**src/rtl/pipe_stage_buf.sv**
```systemverilog
// Elastic pipeline stage: DEPTH-entry in-order buffer with ready/valid on both sides and flush.
// Optional stall/full cycle counters are enabled by defining PIPE_STALL_CNT_EN.
module pipe_stage_buf #(
    parameter int unsigned DATA_W = 32,
    parameter int unsigned DEPTH  = 2,
    parameter int unsigned CNT_W  = $clog2(DEPTH + 1)
) (
    input  logic              clk_in,
    input  logic              rst_in,
    input  logic              flush_in,
    input  logic              in_valid,
    input  logic [DATA_W-1:0] in_data,
    output logic              in_ready,
    output logic              out_valid,
    output logic [DATA_W-1:0] out_data,
    input  logic              out_ready,
    output logic [CNT_W-1:0]  count
`ifdef PIPE_STALL_CNT_EN
    ,
    output logic [31:0]       stall_cnt,
    output logic [31:0]       full_cycles
`endif
);

    localparam int unsigned       PTR_W    = $clog2(DEPTH);
    localparam logic [CNT_W-1:0] FULL_CNT = CNT_W'(DEPTH);

    logic [DATA_W-1:0] r_mem [DEPTH];
    logic [PTR_W-1:0]  r_wr_ptr;
    logic [PTR_W-1:0]  r_rd_ptr;
    logic [CNT_W-1:0]  r_cnt;

    logic [PTR_W-1:0]  w_wr_ptr_nxt;
    logic [PTR_W-1:0]  w_rd_ptr_nxt;
    logic [CNT_W-1:0]  w_cnt_nxt;
    logic              w_full;
    logic              w_empty;
    logic              w_push;
    logic              w_pop;

    // in_ready depends on registered occupancy only, so no out_ready -> in_ready path exists.
    assign w_full    = (r_cnt == FULL_CNT);
    assign w_empty   = (r_cnt == '0);
    assign in_ready  = !w_full;
    assign out_valid = !w_empty;
    assign out_data  = out_valid ? r_mem[r_rd_ptr] : '0;
    assign count     = r_cnt;

    assign w_push = in_valid && in_ready && !flush_in;
    assign w_pop  = out_valid && out_ready;

    always_comb begin
        w_wr_ptr_nxt = r_wr_ptr;
        w_rd_ptr_nxt = r_rd_ptr;
        w_cnt_nxt    = r_cnt;
        if (flush_in) begin
            w_wr_ptr_nxt = '0;
            w_rd_ptr_nxt = '0;
            w_cnt_nxt    = '0;
        end else begin
            if (w_push) begin
                w_wr_ptr_nxt = r_wr_ptr + PTR_W'(1);
            end
            if (w_pop) begin
                w_rd_ptr_nxt = r_rd_ptr + PTR_W'(1);
            end
            unique case ({w_push, w_pop})
                2'b10:   w_cnt_nxt = r_cnt + CNT_W'(1);
                2'b01:   w_cnt_nxt = r_cnt - CNT_W'(1);
                default: w_cnt_nxt = r_cnt;
            endcase
        end
    end

    always_ff @(posedge clk_in or negedge rst_in) begin
        if (!rst_in) begin
            r_wr_ptr <= '0;
            r_rd_ptr <= '0;
            r_cnt    <= '0;
        end else begin
            r_wr_ptr <= w_wr_ptr_nxt;
            r_rd_ptr <= w_rd_ptr_nxt;
            r_cnt    <= w_cnt_nxt;
        end
    end

    // Payload storage is not reset; out_data is gated by out_valid instead.
    always_ff @(posedge clk_in) begin
        if (w_push) begin
            r_mem[r_wr_ptr] <= in_data;
        end
    end

`ifdef PIPE_STALL_CNT_EN
    logic [31:0] r_stall_cnt;
    logic [31:0] r_full_cycles;

    // Saturating counters; flush intentionally leaves them alone.
    always_ff @(posedge clk_in or negedge rst_in) begin
        if (!rst_in) begin
            r_stall_cnt   <= '0;
            r_full_cycles <= '0;
        end else begin
            if (out_valid && !out_ready && (r_stall_cnt != '1)) begin
                r_stall_cnt <= r_stall_cnt + 32'd1;
            end
            if (w_full && (r_full_cycles != '1)) begin
                r_full_cycles <= r_full_cycles + 32'd1;
            end
        end
    end

    assign stall_cnt   = r_stall_cnt;
    assign full_cycles = r_full_cycles;
`endif

`ifndef SYNTHESIS
    a_cnt_bound : assert property (@(posedge clk_in) disable iff (!rst_in) r_cnt <= FULL_CNT);
    a_no_push_full : assert property (@(posedge clk_in) disable iff (!rst_in) w_full |-> !w_push);
`endif

endmodule
```
**config.mk**
```make
export PLATFORM = asap7
export DESIGN_NAME = pipe_stage_buf
export DESIGN_NICKNAME = d
export VERILOG_FILES = /design/src/rtl/pipe_stage_buf.sv
export SDC_FILE = /design/constraint.sdc
export NUM_CORES = 1
export LEC_CHECK = 0
export ABC_AREA = 0
export BUFFER_PORTS_ARGS = -buffer_cell BUFx2_ASAP7_75t_R
export CORE_MARGIN = 1.2
export CORE_UTILIZATION = 40
export CORNER = BC
export CTS_BUF_LIST = BUFx16f_ASAP7_75t_R
export CTS_CLUSTER_DIAMETER = 40
export CTS_CLUSTER_SIZE = 25
export DETAILED_ROUTE_END_ITERATION = 16
export MAX_ROUTING_LAYER = M5
export PLACE_DENSITY = 0.64
export SETUP_SLACK_MARGIN = 30.0
export SLEW_MARGIN = 20
export SYNTH_ARGS = -nofsm -noshare
export SYNTH_HDL_FRONTEND = slang
export SYNTH_SLANG_ARGS = --single-unit
```
**constraint.sdc**
```tcl
# times in ps, capacitances in fF
create_clock -name clk_in -period 430 [get_ports clk_in]
set_input_delay 43 -clock clk_in [delete_from_list [all_inputs] [get_ports clk_in]]
set_output_delay 43 -clock clk_in [all_outputs]
set_load 1 [all_outputs]
```
**asap7_excerpts/config.mk**
```make
# Some lines of asap7/config.mk
# The design's config.mk overrides what is set with ?=.
export DONT_USE_CELLS          = *x1p*_ASAP7* *xp*_ASAP7*
export DONT_USE_CELLS          += SDF* ICG*
export IO_PLACER_H             ?= M4
export IO_PLACER_V             ?= M5
export MIN_ROUTING_LAYER       ?= M2
export MIN_CLK_ROUTING_LAYER   ?= M4
export MAX_ROUTING_LAYER       ?= M7
```
**asap7_excerpts/tech.lef**
```lef
# Some lines of asap7/lef/asap7_tech_1x_201209.lef
LAYER M2
  TYPE ROUTING ;
  DIRECTION HORIZONTAL ;
  WIDTH 0.018 ;
  PITCH 0.045 0.036 ;
END M2
LAYER M3
  TYPE ROUTING ;
  DIRECTION VERTICAL ;
  PITCH 0.036 ;
  WIDTH 0.018 ;
END M3
LAYER M4
  TYPE ROUTING ;
  DIRECTION HORIZONTAL ;
  PITCH 0.048 ;
  WIDTH 0.024 ;
END M4
LAYER M5
  TYPE ROUTING ;
  DIRECTION VERTICAL ;
  PITCH 0.048 ;
  WIDTH 0.024 ;
END M5
LAYER M6
  TYPE ROUTING ;
  DIRECTION HORIZONTAL ;
  PITCH 0.064 ;
  WIDTH 0.032 ;
END M6
LAYER M7
  TYPE ROUTING ;
  DIRECTION VERTICAL ;
  PITCH 0.064 ;
  WIDTH 0.032 ;
  TYPE ROUTING ;
  DIRECTION VERTICAL ;
END M7
# Some lines of asap7/lef/asap7sc7p5t_28_R_1x_220121a.lef
SITE asap7sc7p5t
  CLASS CORE ;
  SIZE 0.054 BY 0.270 ;
END asap7sc7p5t
```
**asap7_excerpts/setRC.tcl**
```tcl
# Some lines of asap7/setRC.tcl
# Resistance in kohm and capacitance in fF, per um of wire. Final timing uses extracted values instead.
set_layer_rc -layer M2 -resistance 4.62311E-02 -capacitance 1.84542E-01
set_layer_rc -layer M3 -resistance 3.63251E-02 -capacitance 1.53955E-01
set_layer_rc -layer M4 -resistance 2.03083E-02 -capacitance 1.89434E-01
set_layer_rc -layer M5 -resistance 1.93005E-02 -capacitance 1.71593E-01
set_layer_rc -layer M6 -resistance 1.18619E-02 -capacitance 1.76146E-01
set_layer_rc -layer M7 -resistance 1.25311E-02 -capacitance 1.47030E-01
set_wire_rc -signal -resistance 3.23151E-02 -capacitance 1.73323E-01
set_wire_rc -clock -resistance 5.13971E-02 -capacitance 1.44549E-01
```
**asap7_excerpts/cells.lib**
```liberty
/* An excerpt, not the whole library; the values are those that the flow read. It holds, for a
   selection of cell families, the type with the most instances after synthesis of the first run. It
   also covers part of the worst setup path after layout of the first run. Delay tables are given
   for some arcs of that path, cut to the rows and columns near its slews and loads. All files have
   the units and conditions of the first. Everything else is left out. */
/* asap7/lib/NLDM/asap7sc7p5t_AO_RVT_FF_nldm_211120.lib.gz */
library (asap7sc7p5t_AO_RVT_FF_nldm_211120) {
  delay_model : table_lookup;
  capacitive_load_unit (1,ff);
  leakage_power_unit : "1pW";
  time_unit : "1ps";
  voltage_unit : "1V";
  input_threshold_pct_fall : 50;
  input_threshold_pct_rise : 50;
  nom_temperature : 0;
  nom_voltage : 0.77;
  output_threshold_pct_fall : 50;
  output_threshold_pct_rise : 50;
  slew_lower_threshold_pct_fall : 10;
  slew_lower_threshold_pct_rise : 10;
  slew_upper_threshold_pct_fall : 90;
  slew_upper_threshold_pct_rise : 90;
  operating_conditions (PVT_0P77V_0C) {
    process : 1;
    temperature : 0;
    voltage : 0.77;
  }
  lu_table_template (delay_template_7x7_x1) {
    variable_1 : input_net_transition;
    variable_2 : total_output_net_capacitance;
  }
  cell (AO21x2_ASAP7_75t_R) {
    area : 0.10206;
    pin (Y) {
      direction : output;
      function : "(A1 * A2) + (B)";
      timing () {
        related_pin : "A2";
        timing_sense : positive_unate;
        timing_type : combinational;
        cell_rise (delay_template_7x7_x1) {
          index_1 ("80, 160, 320");
          index_2 ("1.44, 2.88");
          values ( \
            "27.7747, 30.4032", \
            "33.9105, 36.7729", \
            "41.2104, 44.4412" \
          );
        }
      }
    }
    pin (A1) {
      direction : input;
      capacitance : 0.619635;
    }
    pin (A2) {
      direction : input;
      capacitance : 0.635558;
    }
    pin (B) {
      direction : input;
      capacitance : 0.635811;
    }
  }
}
/* asap7/lib/NLDM/asap7sc7p5t_INVBUF_RVT_FF_nldm_220122.lib.gz */
library (asap7sc7p5t_INVBUF_RVT_FF_nldm_211120) {
  lu_table_template (delay_template_7x7_x1) {
    variable_1 : input_net_transition;
    variable_2 : total_output_net_capacitance;
  }
  cell (BUFx3_ASAP7_75t_R) {
    area : 0.08748;
    pin (Y) {
      direction : output;
      function : "A";
      timing () {
        related_pin : "A";
        timing_sense : positive_unate;
        timing_type : combinational;
        cell_fall (delay_template_7x7_x1) {
          index_1 ("5, 10, 20");
          index_2 ("46.08, 92.16");
          values ( \
            "48.2728, 83.9723", \
            "49.9048, 85.5989", \
            "52.977, 88.6855" \
          );
        }
      }
    }
    pin (A) {
      direction : input;
      capacitance : 0.693513;
    }
  }
  cell (INVx1_ASAP7_75t_R) {
    area : 0.04374;
    leakage_power () {
      value : 32.6162;
    }
    pin (Y) {
      direction : output;
      function : "!A";
    }
    pin (A) {
      direction : input;
      capacitance : 0.683716;
    }
  }
  cell (INVx5_ASAP7_75t_R) {
    area : 0.10206;
    pin (Y) {
      direction : output;
      function : "!A";
      timing () {
        related_pin : "A";
        timing_sense : negative_unate;
        timing_type : combinational;
        cell_fall (delay_template_7x7_x1) {
          index_1 ("20, 40, 80");
          index_2 ("2.88, 5.76");
          values ( \
            "6.59726, 9.01964", \
            "8.20061, 11.4463", \
            "10.0308, 14.3484" \
          );
        }
      }
    }
    pin (A) {
      direction : input;
      capacitance : 3.22842;
    }
  }
}
/* asap7/lib/NLDM/asap7sc7p5t_OA_RVT_FF_nldm_211120.lib.gz */
library (asap7sc7p5t_OA_RVT_FF_nldm_211120) {
  lu_table_template (delay_template_7x7_x1) {
    variable_1 : input_net_transition;
    variable_2 : total_output_net_capacitance;
  }
  cell (OA211x2_ASAP7_75t_R) {
    area : 0.11664;
    pin (Y) {
      direction : output;
      function : "(A1 * B * C) + (A2 * B * C)";
      timing () {
        related_pin : "A2";
        timing_sense : positive_unate;
        timing_type : combinational;
        cell_fall (delay_template_7x7_x1) {
          index_1 ("10, 20");
          index_2 ("1.44, 2.88");
          values ( \
            "23.5575, 26.3436", \
            "26.6167, 29.4031" \
          );
        }
      }
    }
    pin (A1) {
      direction : input;
      capacitance : 0.541166;
    }
    pin (A2) {
      direction : input;
      capacitance : 0.570419;
    }
    pin (B) {
      direction : input;
      capacitance : 0.437017;
    }
    pin (C) {
      direction : input;
      capacitance : 0.447261;
    }
  }
}
/* asap7/lib/NLDM/asap7sc7p5t_SIMPLE_RVT_FF_nldm_211120.lib.gz */
library (asap7sc7p5t_SIMPLE_RVT_FF_nldm_250407) {
  lu_table_template (delay_template_7x7) {
    variable_1 : input_net_transition;
    variable_2 : total_output_net_capacitance;
  }
  cell (AND3x1_ASAP7_75t_R) {
    area : 0.08748;
    cell_leakage_power : 64.4823;
    leakage_power () {
      value : 64.4823;
    }
    pin (Y) {
      direction : output;
      function : "(A * B * C)";
    }
    pin (A) {
      direction : input;
      capacitance : 0.653322;
    }
    pin (B) {
      direction : input;
      capacitance : 0.612447;
    }
    pin (C) {
      direction : input;
      capacitance : 0.645417;
    }
  }
  cell (NAND2x1_ASAP7_75t_R) {
    area : 0.08748;
    pin (Y) {
      direction : output;
      function : "(!A) + (!B)";
      timing () {
        related_pin : "B";
        timing_sense : negative_unate;
        timing_type : combinational;
        cell_rise (delay_template_7x7) {
          index_1 ("40, 80, 160");
          index_2 ("11.52, 23.04, 46.08");
          values ( \
            "47.2529, 77.6117, 138.115", \
            "61.0688, 91.7357, 152.261", \
            "82.2779, 119.461, 180.477" \
          );
        }
      }
    }
    pin (A) {
      direction : input;
      capacitance : 1.07898;
    }
    pin (B) {
      direction : input;
      capacitance : 1.08055;
    }
  }
}
/* asap7/lib/NLDM/asap7sc7p5t_SEQ_RVT_FF_nldm_220123.lib */
library (asap7sc7p5t_SEQ_RVT_FF_nldm_220123) {
  lu_table_template (delay_template_7x7) {
    variable_1 : input_net_transition;
    variable_2 : total_output_net_capacitance;
  }
  cell (DFFASRHQNx1_ASAP7_75t_R) {
    area : 0.37908;
    pin (QN) {
      direction : output;
      function : "IQN";
      timing () {
        related_pin : "CLK";
        timing_sense : non_unate;
        timing_type : rising_edge;
        cell_rise (delay_template_7x7) {
          index_1 ("5, 10");
          index_2 ("2.88, 5.76, 11.52, 23.04");
          values ( \
            "46.3054, 55.9834, 72.4464, 103.23", \
            "47.8334, 57.5094, 74.0094, 104.727" \
          );
        }
      }
    }
    pin (CLK) {
      direction : input;
      capacitance : 0.503152;
    }
    pin (D) {
      direction : input;
      capacitance : 0.623429;
    }
    pin (RESETN) {
      direction : input;
      capacitance : 0.802909;
    }
    pin (SETN) {
      direction : input;
      capacitance : 1.16446;
    }
    ff (IQN,IQNN) {
      clear : "!SETN";
      clocked_on : "CLK";
      next_state : "!D";
      preset : "!RESETN";
    }
  }
  cell (DFFHQNx1_ASAP7_75t_R) {
    area : 0.2916;
    leakage_power () {
      value : 150.698;
    }
    pin (QN) {
      direction : output;
      function : "IQN";
    }
    pin (CLK) {
      direction : input;
      capacitance : 0.52201;
    }
    pin (D) {
      direction : input;
      capacitance : 0.62135;
    }
    ff (IQN,IQNN) {
      clocked_on : "CLK";
      next_state : "!D";
    }
  }
}
```
After elaboration in Yosys (flattened, before gate mapping). Memory sizes are Yosys's and may differ from the RTL's. Index checks and enable logic that the tools add are counted.

Register bits: 4. Memories: 1. RAM bits: 64. ROM bits: 0. Logic and storage cells: 30. Bits in latches: 0.

Bitwise gates (word level): 0. Div/mod/pow operators: 0. Shift-type cells: 0. Mux-type cells: 9. $add $sub $neg: 4. Equality and inequality tests: 3. Reduce and logical (&&, ||, !) cells: 10. Order comparisons: 0. $mul: 0.

Memory list: r_mem (depth 2, bits a word 32, rd ports 1, clocked after memory_dff 0, wr ports 1, RTL line 28) `logic [DATA_W-1:0] r_mem [DEPTH];`.

Operator list (count): two-way mux 32 bit (1); two-way mux 1 bit (6); == test 2 bit (second input constant) (2); one-hot mux 2 bit (2 select lines) (1); nonzero test 2 bit (2); logical AND 1 bit (3); logical NOT 1 bit (3); nonzero test 3 bit (1); adder 1 bit (second input constant) (2); adder 2 x 1 -> 2 bit (second input constant) (1); == test 2 x 1 -> 1 bit (second input constant) (1); logical NOT 2 bit (1); two-way mux 2 bit (1); subtractor 2 x 1 -> 2 bit (second input constant) (1).

Longest topological paths before layout. Gate-level depths: netlist of the first run.

Depth after elaboration: 7. Gate-level depth with buffers: 7. Depth with buffers taken out: 4.

Worst setup path after synthesis of the first run. Ideal clock, no wire load.

Path type: register to output. Start: reg r_rd_ptr. End: out out_data[12]. Arrival: 132.7 ps. Required time: 387.0 ps. Path buffers: 2. Slack: 254.3 ps. Cell stages (with the launch flop): 5. Path through: DFFASRHQNx1 -> BUFx2 -> BUFx2 -> NAND2x1 -> OA211x2.

Cells in the longest elaborated chain, start to end: 2.

Ends and longest elaborated chain: from (decl) (RTL line 30) `logic [PTR_W-1:0] r_rd_ptr;`; from (signal assigned) (RTL line 82) `r_rd_ptr <= w_rd_ptr_nxt;`; memory (2 x 32 bit); two-way mux 32 bit (RTL line 46) `assign out_data = out_valid ? r_mem[r_rd_ptr] : '0;`; to (decl) (RTL line 15) `output logic [DATA_W-1:0] out_data,`.

No other way between the ends.

Worst setup path in the final report of the first run.
Start: reg r_cnt[0], in the netlist count[0]. End: mem r_mem[0][20].

Cells in the longest elaborated chain, start to end: 6.

Ends and longest elaborated chain: from (decl) (RTL line 31) `logic [CNT_W-1:0] r_cnt;`; from (signal assigned) (RTL line 83) `r_cnt <= w_cnt_nxt;`; == test 2 bit (RTL line 42) `assign w_full = (r_cnt == FULL_CNT);`; logical NOT 1 bit (RTL line 44) `assign in_ready = !w_full;`; logical AND 1 bit (2 in series) (RTL line 49) `assign w_push = in_valid && in_ready && !flush_in;`; two-way mux 1 bit (RTL line 89) `if (w_push) begin`; two-way mux 1 bit (not written as such) (RTL line 90) `r_mem[r_wr_ptr] <= in_data;`; to (decl) (RTL line 28).

No other way between the ends.

Cells and area after synthesis of the first run, for the excerpt's cell types.
Instances and area: INVx1 (count 67, area of all instances 2.931 µm²); AND3x1 (count 65, area of all instances 5.686 µm²); DFFHQNx1 (count 64, area of all instances 18.662 µm²); AO21x2 (count 60, area of all instances 6.124 µm²); NAND2x1 (count 36, area of all instances 3.149 µm²); OA211x2 (count 34, area of all instances 3.966 µm²); BUFx3 (count 7, area of all instances 0.612 µm²); DFFASRHQNx1 (count 4, area of all instances 1.516 µm²); INVx5 (count 1, area of all instances 0.102 µm²); other types (12) (count 45, area of all instances 4.301 µm²); all cells (count 383, area of all instances 47.050 µm²).

Worst setup path after layout of the first run, arc by arc. Extracted parasitics: loads include the wires, and delays are computed at the effective capacitance, not at the whole load.

Path type: register to register. Launch clock arrival: 35.7 ps.

Arc by arc: DFFASRHQNx1 (timing arc CLK->QN, edges rise->rise, wire delay to the input 0.0 ps, input slew 7.6 ps, fanout 7, load 8.91 fF, cell delay 65.0 ps); INVx5 (timing arc A->Y, edges rise->fall, wire delay to the input 1.5 ps, input slew 64.8 ps, fanout 3, load 2.06 fF, cell delay 8.2 ps); OA211x2 (timing arc A2->Y, edges fall->fall, wire delay to the input 0.2 ps, input slew 12.1 ps, fanout 2, load 2.01 fF, cell delay 25.2 ps); BUFx3 (timing arc A->Y, edges fall->fall, wire delay to the input 0.2 ps, input slew 12.7 ps, fanout 65, load 50.76 fF, cell delay 46.3 ps); NAND2x1 (timing arc B->Y, edges fall->rise, wire delay to the input 12.4 ps, input slew 104.1 ps, fanout 32, load 26.50 fF, cell delay 107.2 ps); AO21x2 (timing arc A2->Y, edges rise->rise, wire delay to the input 5.7 ps, input slew 176.9 ps, fanout 1, load 0.84 fF, cell delay 33.5 ps).

Arrival: 341.0 ps. Required time: 455.9 ps. Slack: 114.9 ps.

==> impl_metrics.env, run 1 <==
export IMPL_status="finished clean"
export IMPL_vdd_drop_max_mv=5.77
export IMPL_path_delay_family="simple AND/OR/NAND/NOR gates"
export IMPL_worst_path_buf_inv=2
export IMPL_grt_pass1_wl_um=1520
export IMPL_synth_area_um2=47.1
export IMPL_cts_sinks=68
export IMPL_r2r_cells=5
export IMPL_htree_levels=3
export IMPL_cts_resized=0
export IMPL_required_ps=456
export IMPL_synth_seq_cells=68
export IMPL_critPathSlowestCell="NAND2x1"
export IMPL_row_count=39
export IMPL_io_pins=73
export IMPL_critical_path_class="register to register"
export IMPL_grt_usage=0.0872
export IMPL_skew_ps=2.57
export IMPL_power_density_nw_per_um2=15800
export IMPL_path_clk_slew_ps=8
export IMPL_period_needed_ps=315
export IMPL_drc=0
export IMPL_cts_tree="built"
export IMPL_die_h_um=13.2
export IMPL_dr_pass1_iters=3
export IMPL_die_w_um=13.2
export IMPL_crit_chain="INVx5 -> OA211x2 -> BUFx3 -> NAND2x1 -> AO21x2"
export IMPL_endpoint_kind="register"
export IMPL_grt_overflow_total=0
export IMPL_grt_pass1_vias=3196
export IMPL_initial_core_util=0.414
export IMPL_slew_headroom=0.447
export IMPL_root_buffer="BUFx16f"
export IMPL_syn_inst=383
export IMPL_wl_um=957
export IMPL_mostFrequentLayoutCell="BUFx2"
export IMPL_antenna_cells=0
export IMPL_ys_warn_count=1
export IMPL_wl_m2_um=415
export IMPL_leakage_nw=33.3
export IMPL_finalSetupTns_ps=0
export IMPL_grt_max_degree=66
export IMPL_hold_viol=0
export IMPL_dpl_worst_slack_ps=120
export IMPL_m3_length_um=415
export IMPL_drv_cap=0
export IMPL_setup_viol=0
export IMPL_fp_dieArea_um2=175
export IMPL_post_drt_wl_per_cell_um=1.82
export IMPL_port_buffers=72
export IMPL_setup_slack_ps=115
export IMPL_via_count=3339
export IMPL_area_delta_synth_final_pct=17.8
export IMPL_ant_nets=0
export IMPL_core_area_um2=114
export IMPL_viasPerCell=6.35
export IMPL_clock_latency_ps=36
export IMPL_clockBufferDepth=2
export IMPL_drt_iter0_markers=92
export IMPL_rsz0062_at_grt="false"
export IMPL_crit_cells=5
export IMPL_nets=480
export IMPL_syn_avg_cell_area_um2=0.123
export IMPL_tightestPinTransition_ps=177
export IMPL_fin_crit_sh=0.733
export IMPL_crit_arrival_ps=341
export IMPL_drv_slew=0
export IMPL_ys_seq_area_frac=0.429
export IMPL_cts_made_buffers=9
export IMPL_worstHoldPathType="input pin to async pin"
export IMPL_path_max_fanout=65
export IMPL_crit_path_start_kind="register"
export IMPL_cpPeakStageDelay_ps=107
export IMPL_dp_final_hpwl_um=606
export IMPL_globalplace_congestion=0.569
export IMPL_final_cell_mix="73 x BUFx2, 71 x INVx1, 65 x AND3x1, 64 x DFFHQNx1, 60 x AO21x2"
export IMPL_m4_length_um=78
export IMPL_timing_fmax_mhz=3170
export IMPL_synth_cell_type_count=21
export IMPL_drive_gt1_frac=0.431
==> per-layer routing <==
layer	up-vias	track usage	share of wire
M1	1373	-	-
M4	52	0.0239	0.082
M6	0	-	0
M3	173	0.120	0.43
M5	0	0.0319	0.049
M7	-	-	0
M2	1741	0.154	0.43
==> through the flow <==
stage | cells | hold slack, ps | instance area (um^2) | util | total power, mW
final | 526 | 12.3 | 55.4 | 0.488 | 0.875
after floorplan | 386 | 26.1 | 47.2 | - | 0.546
after global routing | 526 | 11.5 | 55.4 | 0.488 | 0.899
after detailed placement | 509 | 42.4 | 52.1 | 0.458 | 0.578
after global placement | 509 | 41.5 | 52.1 | 0.458 | 0.577
after CTS | 526 | 10.5 | 55.4 | 0.488 | 0.878
==> synthesized netlist by cell type, drive strengths merged <==
library cell  count  area share
AND2              4      0.0074
AND3             65        0.12
AO21             66        0.14
AO221             1      0.0031
AOI21             2      0.0050
BUF              32       0.064
DFFASRHQN         4       0.032
DFFHQN           64        0.40
INV              69       0.066
NAND2            36       0.067
NOR2              1      0.0019
OA21              2      0.0043
OA211            34       0.084
OR3               1      0.0019
TIEHI             1     0.00093
XNOR2             1      0.0034
==> report_power, final <==
group | internal [mW] | switching (mW) | leakage [nW] | total, mW
clock | 0.194 | 0.107 | 3.11 | 0.301
sequential | 0.339 | 0.0283 | 10.5 | 0.367
combinational | 0.114 | 0.0930 | 19.8 | 0.207
total | 0.646 | 0.228 | 33.3 | 0.875
==> repair_timing <==
action | in CTS | in global routing
hold endpoints to repair | 4 | 0
hold buffers | 1 | 0
setup buffers | 0 | 0
==> logic make-up (layout without fill, tap and decap cells) <==
kind of cell              Yosys count  in the layout  share of synthesized area
AOI/OAI and AO/OA                 105            105                      0.238
other                               1              4                   0.000930
xor gates and xnor gates            1              1                    0.00341
DFF                                68             68                      0.429
and+or+nand+nor                   107            107                      0.199
buffers and inverters             101            163                      0.130
==> registers in the layout, indices dropped and copies added (netlist names) <==
name,cells
r_mem,64
r_wr_ptr,1
r_rd_ptr,1
count,2
==> layout make-up <==
| type | instances | area [um^2] |
|---|---|---|
| multi-input combinational | 213 | 20.7 |
| clock buffer | 9 | 2.89 |
| tie | 4 | 0.175 |
| sequential | 68 | 20.2 |
| clock inverter | 7 | 0.365 |
| fill | 617 | 58.3 |
| timing repair buffer | 78 | 5.76 |
| tap | 78 | 2.27 |
| inverter | 69 | 3.09 |
==> worst paths after layout <==
kind / start / to / slack, ps
hold / removal: rst_in / count[1] / 12
max in group asynchronous: rst_in / count[0] / 405
setup / recovery: count[0] / r_mem[0][20] / 115
min in group clk_in: flush_in / r_rd_ptr / 30
hold reg to reg: r_mem[1][11] / r_mem[1][11] / 47
setup reg to reg: count[0] / r_mem[0][20] / 115
(Power assumes the default switching activity.)
==> inputs of run 2 (changes only) <==
--- a/config.mk
+++ b/config.mk
@@ -5,7 +5,7 @@
 export SDC_FILE = /design/constraint.sdc
 export NUM_CORES = 1
 export LEC_CHECK = 0
-export ABC_AREA = 0
+export ABC_AREA = 1
 export BUFFER_PORTS_ARGS = -buffer_cell BUFx2_ASAP7_75t_R
 export CORE_MARGIN = 1.2
 export CORE_UTILIZATION = 40
==> constraint.sdc (replaced) <==
# times in ps, capacitances in fF
create_clock -name clk_in -period 305 [get_ports clk_in]
set_input_delay 30.5 -clock clk_in [delete_from_list [all_inputs] [get_ports clk_in]]
set_output_delay 30.5 -clock clk_in [all_outputs]
set_load 1 [all_outputs]
==> run 2 against run 1 <==
  * Total power increased by 130%
  * Combinational power increased to 4.4 times the previous value
  * Clock skew decreased by 0.48 ps
  * Critical path type is now register to primary output
  * Synthesized cell count increased by 8.9%
  * First-iteration DRC count decreased by 27%
==> impl_metrics.env, run 2 <==
export IMPL_clockBufferDepth=2
export IMPL_seq_power_share=0.342
export IMPL_leakage_nw=32.7
export IMPL_initial_core_util=0.412
export IMPL_synth_seq_cells=68
export IMPL_cts_setup_buffers=0
export IMPL_final_core_util=0.490
export IMPL_cts_made_buffers=9
export IMPL_cts_sinks=68
export IMPL_syn_avg_cell_area_um2=0.118
export IMPL_fin_crit_sh=0.780
export IMPL_drv_slew=0
export IMPL_drc=0
export IMPL_comb_power_share=0.452
export IMPL_async_flop_share=0.0588
export IMPL_area_delta_synth_final_pct=18.9
export IMPL_root_buffer="BUFx16f"
export IMPL_cts_resized=0
export IMPL_grt_usage=0.0782
export IMPL_cts_tree="built"
export IMPL_ys_seq_area_frac=0.412
export IMPL_status="finished clean"
export IMPL_ys_flop_type="DFFHQNx1"
export IMPL_die_h_um=13.5
export IMPL_via_count=3168
export IMPL_power_density_nw_per_um2=34900
export IMPL_nets=526
export IMPL_grt_overflow_total=0
export IMPL_synth_common_cells="100 x INVx1, 67 x NOR2x1, 64 x DFFHQNx1, 64 x OA21x2, 48 x AO21x2"
export IMPL_dr_pass1_iters=4
export IMPL_dp_final_hpwl_um=610
export IMPL_die_w_um=13.5
export IMPL_drt_iter0_markers=67
export IMPL_vdd_drop_max_mv=10.7
export IMPL_drv_cap=0
export IMPL_wl_m2_um=389
export IMPL_port_buffers=72
export IMPL_core_area_um2=119
export IMPL_hold_buffers=2
export IMPL_row_count=40
export IMPL_total_power_mw=2.03
export IMPL_grt_max_degree=39
export IMPL_grt_pass1_wl_um=1420
export IMPL_synth_top_area_share=0.381
export IMPL_ant_nets=0
export IMPL_clock_latency_ps=36
export IMPL_synth_most_common_cell="INVx1"
export IMPL_grt_pass1_vias=3180
export IMPL_hold_viol=0
export IMPL_required_ps=275
export IMPL_finalSetupTns_ps=0
export IMPL_setup_viol=0
export IMPL_stdcell_count=572
export IMPL_path_clk_slew_ps=7
export IMPL_dp_cells=556
export IMPL_timing_fmax_mhz=4200
export IMPL_switchingPower_mw=0.607
export IMPL_period_needed_ps=238
export IMPL_worstHoldPathType="input pin to register"
export IMPL_slew_headroom=0.666
export IMPL_io_pins=73
export IMPL_tightestPinTransition_ps=107
export IMPL_largest_reg_flops=64
export IMPL_path_max_fanout=35
export IMPL_critical_path_class="register to primary output"
export IMPL_m3_length_um=370
export IMPL_top_register="r_mem"
export IMPL_mostFrequentLayoutCell="INVx1"
export IMPL_htree_levels=3
export IMPL_final_cell_mix="101 x INVx1, 74 x BUFx2, 67 x NOR2x1, 64 x OA21x2, 64 x DFFHQNx1"
export IMPL_p_int_mw=1.42
export IMPL_skew_ps=2.09
export IMPL_wl_um=856
export IMPL_viasPerCell=5.54
export IMPL_ys_warn_count=1
export IMPL_crit_arrival_ps=208
export IMPL_endpoint_kind="primary output"
export IMPL_synth_area_um2=49.0
export IMPL_p_clk_frac=0.205
export IMPL_globalplace_congestion=0.555
export IMPL_fill_cells=666
export IMPL_p_sw_frac=0.299
export IMPL_synthTopCellsByArea="DFFHQNx1 38%, OA21x2 13%, NOR2x1 12%, AO21x2 10%, INVx1 8.9%"
export IMPL_m4_length_um=57
export IMPL_crit_path_start_kind="register"
export IMPL_fp_dieArea_um2=181
export IMPL_drive_gt1_frac=0.439
export IMPL_rsz0062_at_grt="false"
export IMPL_synth_cell_type_count=22
export IMPL_antenna_cells=0
export IMPL_yosysTopAreaCell="DFFHQNx1"
export IMPL_syn_inst=417
export IMPL_post_drt_wl_per_cell_um=1.50
-- run 2: cell types whose count changed after synthesis, moves of 4 or more --
cell     change
AO21x2      -12
AND2x2       -4
BUFx2        -7
NAND2x1     -26
OA21x2      +62
NAND2x2      +4
AND3x1      -64
NOR2x1      +66
OA211x2     -34
INVx1       +33
AO21x1      +11
-- run 2: final timing paths --
path                                  start      endpoint  slack, ps  cells after the start
worst min register to register  r_mem[0][4]   r_mem[0][4]         45                      2
worst max register to register     count[0]   r_mem[1][9]         82                      7
worst max-delay path               count[1]  out_data[28]         67                      5
max in group asynchronous            rst_in      r_rd_ptr        280                      3
worst min-delay path               flush_in      count[1]         11                      2
min in group asynchronous            rst_in      count[1]         12                      3
-- run 2: power groups by stage --
stage          logic, mW  clock network, mW  registers [mW]
6_report           0.919              0.417           0.695
5_1_grt            0.972              0.433           0.702
4_1_cts            0.929              0.423           0.696
3_5_place_dp       0.923                  0           0.704
3_3_place_gp       0.921                  0           0.703
2_1_floorplan      0.754                  0           0.701
-- run 2: metrics by stage --
stage | hold slack (ps) | setup slack, ps | cell area, um^2
6_report | 10.7 | 66.9 | 58.2
5_1_grt | 9.66 | 58.6 | 58.2
4_1_cts | 8.67 | 66.9 | 58.2
3_5_place_dp | 30.4 | 84.3 | 54.9
3_3_place_gp | 30.2 | 88.5 | 54.9
2_1_floorplan | 13.6 | 123 | 49.1
-- run 2: logic make-up after synthesis --
kind of cell / synth area share
and+or+nand+nor: 0.164
other: 0.000893
DFF: 0.412
AOI/OAI and AO/OA: 0.278
buffers and inverters: 0.146
-- run 2: layout make-up --
type,count,area (um^2),share of cell area
Inverter,104,4.64,0.0796
Multi-Input combinational cell,221,21.6,0.371
Clock buffer,9,2.89,0.0496
Tie cell,4,0.175,0.00300
Clock inverter,5,0.277,0.00476
Tap cell,80,2.33,0.0401
Timing Repair Buffer,81,6.12,0.105
Sequential cell,68,20.2,0.346
-- run 2: worst max-delay path, stage by stage, from the launching register on --
cell and delay (ps):
DFFASRHQNx1 54, NAND2x1 17, BUFx3 38, OA21x2 24
OA21x2 15, BUFx2 13
-- run 2: metal layers --
| metal | GRT usage | up-vias | share of wire |
|---|---|---|---|
| M7 | - | - | 0 |
| M6 | - | 0 | 0 |
| M5 | 0.0225 | 0 | 0.044 |
| M4 | 0.0256 | 43 | 0.067 |
| M3 | 0.109 | 124 | 0.43 |
| M2 | 0.139 | 1599 | 0.45 |
| M1 | - | 1402 | - |
==> inputs of run 3 (changes only) <==
--- a/config.mk
+++ b/config.mk
@@ -15,7 +15,7 @@
 export CTS_CLUSTER_SIZE = 25
 export DETAILED_ROUTE_END_ITERATION = 16
 export MAX_ROUTING_LAYER = M5
-export PLACE_DENSITY = 0.64
+export PLACE_DENSITY = 0.66
 export SETUP_SLACK_MARGIN = 30.0
 export SLEW_MARGIN = 20
 export SYNTH_ARGS = -nofsm -noshare
==> constraint.sdc (replaced) <==
# times in ps, capacitances in fF
create_clock -name clk_in -period 217 [get_ports clk_in]
set_input_delay 21.7 -clock clk_in [delete_from_list [all_inputs] [get_ports clk_in]]
set_output_delay 21.7 -clock clk_in [all_outputs]
set_load 1 [all_outputs]
==> run 3 against run 2 <==
  * Global-route usage is 0.48 points higher
  * Register-to-register slack worse by 47 ps
  * Utilization is 1.6 points higher
  * Die area stayed put
  * Combinational power is 50% higher
  * Clock skew is 0.89 ps higher
  * Sequential power is 40% higher
  * Final cell count is 2.1% higher
  * Largest cell class unchanged
  * Highest routed layer unchanged
==> impl_metrics.env, run 3 (synthesis results as in run 2) <==
export IMPL_antenna_cells=0
export IMPL_core_area_um2=119
export IMPL_grt_usage=0.0829
export IMPL_drive_gt1_frac=0.454
export IMPL_grt_pass1_wl_um=1470
export IMPL_drv_slew=0
export IMPL_path_common_cell="OA21x2"
export IMPL_nets=540
export IMPL_worstHoldPathType="input pin to async pin"
export IMPL_initial_core_util=0.412
export IMPL_dr_pass1_iters=2
export IMPL_largest_reg_flops=64
export IMPL_mostFrequentLayoutCell="INVx1"
export IMPL_cts_made_buffers=9
export IMPL_root_buffer="BUFx16f"
export IMPL_crit_chain="BUFx5 -> OA21x2 -> OA21x2 -> BUFx2"
export IMPL_viasPerCell=5.79
export IMPL_ant_nets=0
export IMPL_fp_dieArea_um2=181
export IMPL_fill_cells=646
export IMPL_dp_cells=559
export IMPL_htree_levels=3
export IMPL_path_max_fanout=33
export IMPL_globalplace_congestion=0.543
export IMPL_whs_ps=2.05
export IMPL_critical_path_class="register to primary output"
export IMPL_row_count=40
export IMPL_final_core_util=0.505
export IMPL_timing_fmax_mhz=4900
export IMPL_post_drt_wl_per_cell_um=1.58
export IMPL_r2r_cells=8
export IMPL_cts_sinks=68
export IMPL_clock_latency_ps=37
export IMPL_via_count=3381
export IMPL_r2r_setup_slack_ps=35
export IMPL_design_area_um2=60.1
export IMPL_io_pins=73
export IMPL_reg2reg_from="count[0]"
export IMPL_skew_ps=2.98
export IMPL_area_delta_synth_final_pct=22.7
export IMPL_period_needed_ps=204
export IMPL_setup_viol=0
export IMPL_drc=0
export IMPL_endpoint_kind="primary output"
export IMPL_total_power_mw=2.93
export IMPL_critPathSlowestCell="DFFASRHQNx1"
export IMPL_die_w_um=13.5
export IMPL_grt_max_degree=41
export IMPL_crit_arrival_ps=182
export IMPL_status="finished clean"
export IMPL_port_buffers=72
export IMPL_wl_um=923
export IMPL_clockBufferDepth=2
export IMPL_die_h_um=13.5
export IMPL_drv_cap=0
export IMPL_slew_headroom=0.802
export IMPL_hold_viol=0
export IMPL_r2r_end="r_mem[1][26]"
export IMPL_tightestPinTransition_ps=63.3
export IMPL_power_density_nw_per_um2=48700
export IMPL_dp_final_hpwl_um=623
export IMPL_cpPeakStageDelay_ps=44
export IMPL_vdd_drop_max_mv=24.3
export IMPL_dpl_worst_slack_ps=22.7
export IMPL_required_ps=195
export IMPL_path_clk_slew_ps=7
export IMPL_cts_tree="built"
export IMPL_placed_area_um2=55.4
export IMPL_drt_iter0_markers=42
export IMPL_fin_crit_sh=0.940
export IMPL_grt_overflow_total=0
export IMPL_top_register="r_mem"
export IMPL_finalSetupTns_ps=0
export IMPL_setup_slack_ps=13.0
export IMPL_crit_path_start_kind="register"
export IMPL_stdcell_count=584
export IMPL_rsz0062_at_grt="true"
export IMPL_leakage_nw=35.3
export IMPL_final_cell_mix="101 x INVx1, 75 x BUFx2, 67 x NOR2x1, 64 x OA21x2, 64 x DFFHQNx1"
export IMPL_grt_pass1_vias=3335
==> run 3: cell count changes in the layout (fill, tap and decap cells not counted), sizes merged <==
| cell | change |
|---|---|
| BUF | +14 |
| INV | -2 |
==> run 3: cell type report <==
type / count / area (um^2) / area share
Clock buffer: 9 / 2.89 / 0.0480
Multi-Input combinational cell: 221 / 21.7 / 0.361
Tie cell: 4 / 0.175 / 0.00291
Tap cell: 80 / 2.33 / 0.0388
Timing Repair Buffer: 95 / 8.06 / 0.134
Sequential cell: 68 / 20.2 / 0.336
Inverter: 104 / 4.65 / 0.0774
Clock inverter: 3 / 0.146 / 0.00242
==> run 3: metal layers <==
layer	track usage	up-vias	routed length, um
M1	-	1428	-
M2	0.137	1750	395
M3	0.120	160	407
M4	0.0319	43	79
M5	0.0245	0	41
M6	-	0	0
M7	-	-	0
==> run 3: worst max-delay path by stage <==
| stage | startpoint | slack (ps) | cells after the start | to |
|---|---|---|---|---|
| floorplan | count[0] | 39 | 7 | count[0] |
| global route | r_rd_ptr | 9 | 4 | out_data[11] |
| finish | r_rd_ptr | 13 | 4 | out_data[11] |
| global placement | count[0] | 26 | 7 | r_mem[0][18] |
| detailed placement | count[0] | 23 | 7 | r_mem[0][17] |
| CTS | count[0] | 18 | 5 | out_data[2] |
==> run 3: critical path: cells and delay by family (launching register included) <==
kind,cells,cell delay (ps)
buffers and inverters,2,43
AOI/OAI and AO/OA,2,42
DFF,1,44
==> run 3: timing repair <==
action | 4_1_cts | 5_1_grt
hold endpoints to repair | 5 | 0
setup buffers | 5 | 3
resized for setup | 13 | 9
hold buffers | 3 | 0
pin swaps | 2 | 2
endpoints found under the setup margin | 58 | 74
gates cloned | 1 | 1
==> run 3: power by group <==
group	switching, mW	total, mW	internal (mW)
registers	0.0719	0.972	0.900
clock network	0.196	0.574	0.378
logic	0.603	1.38	0.780
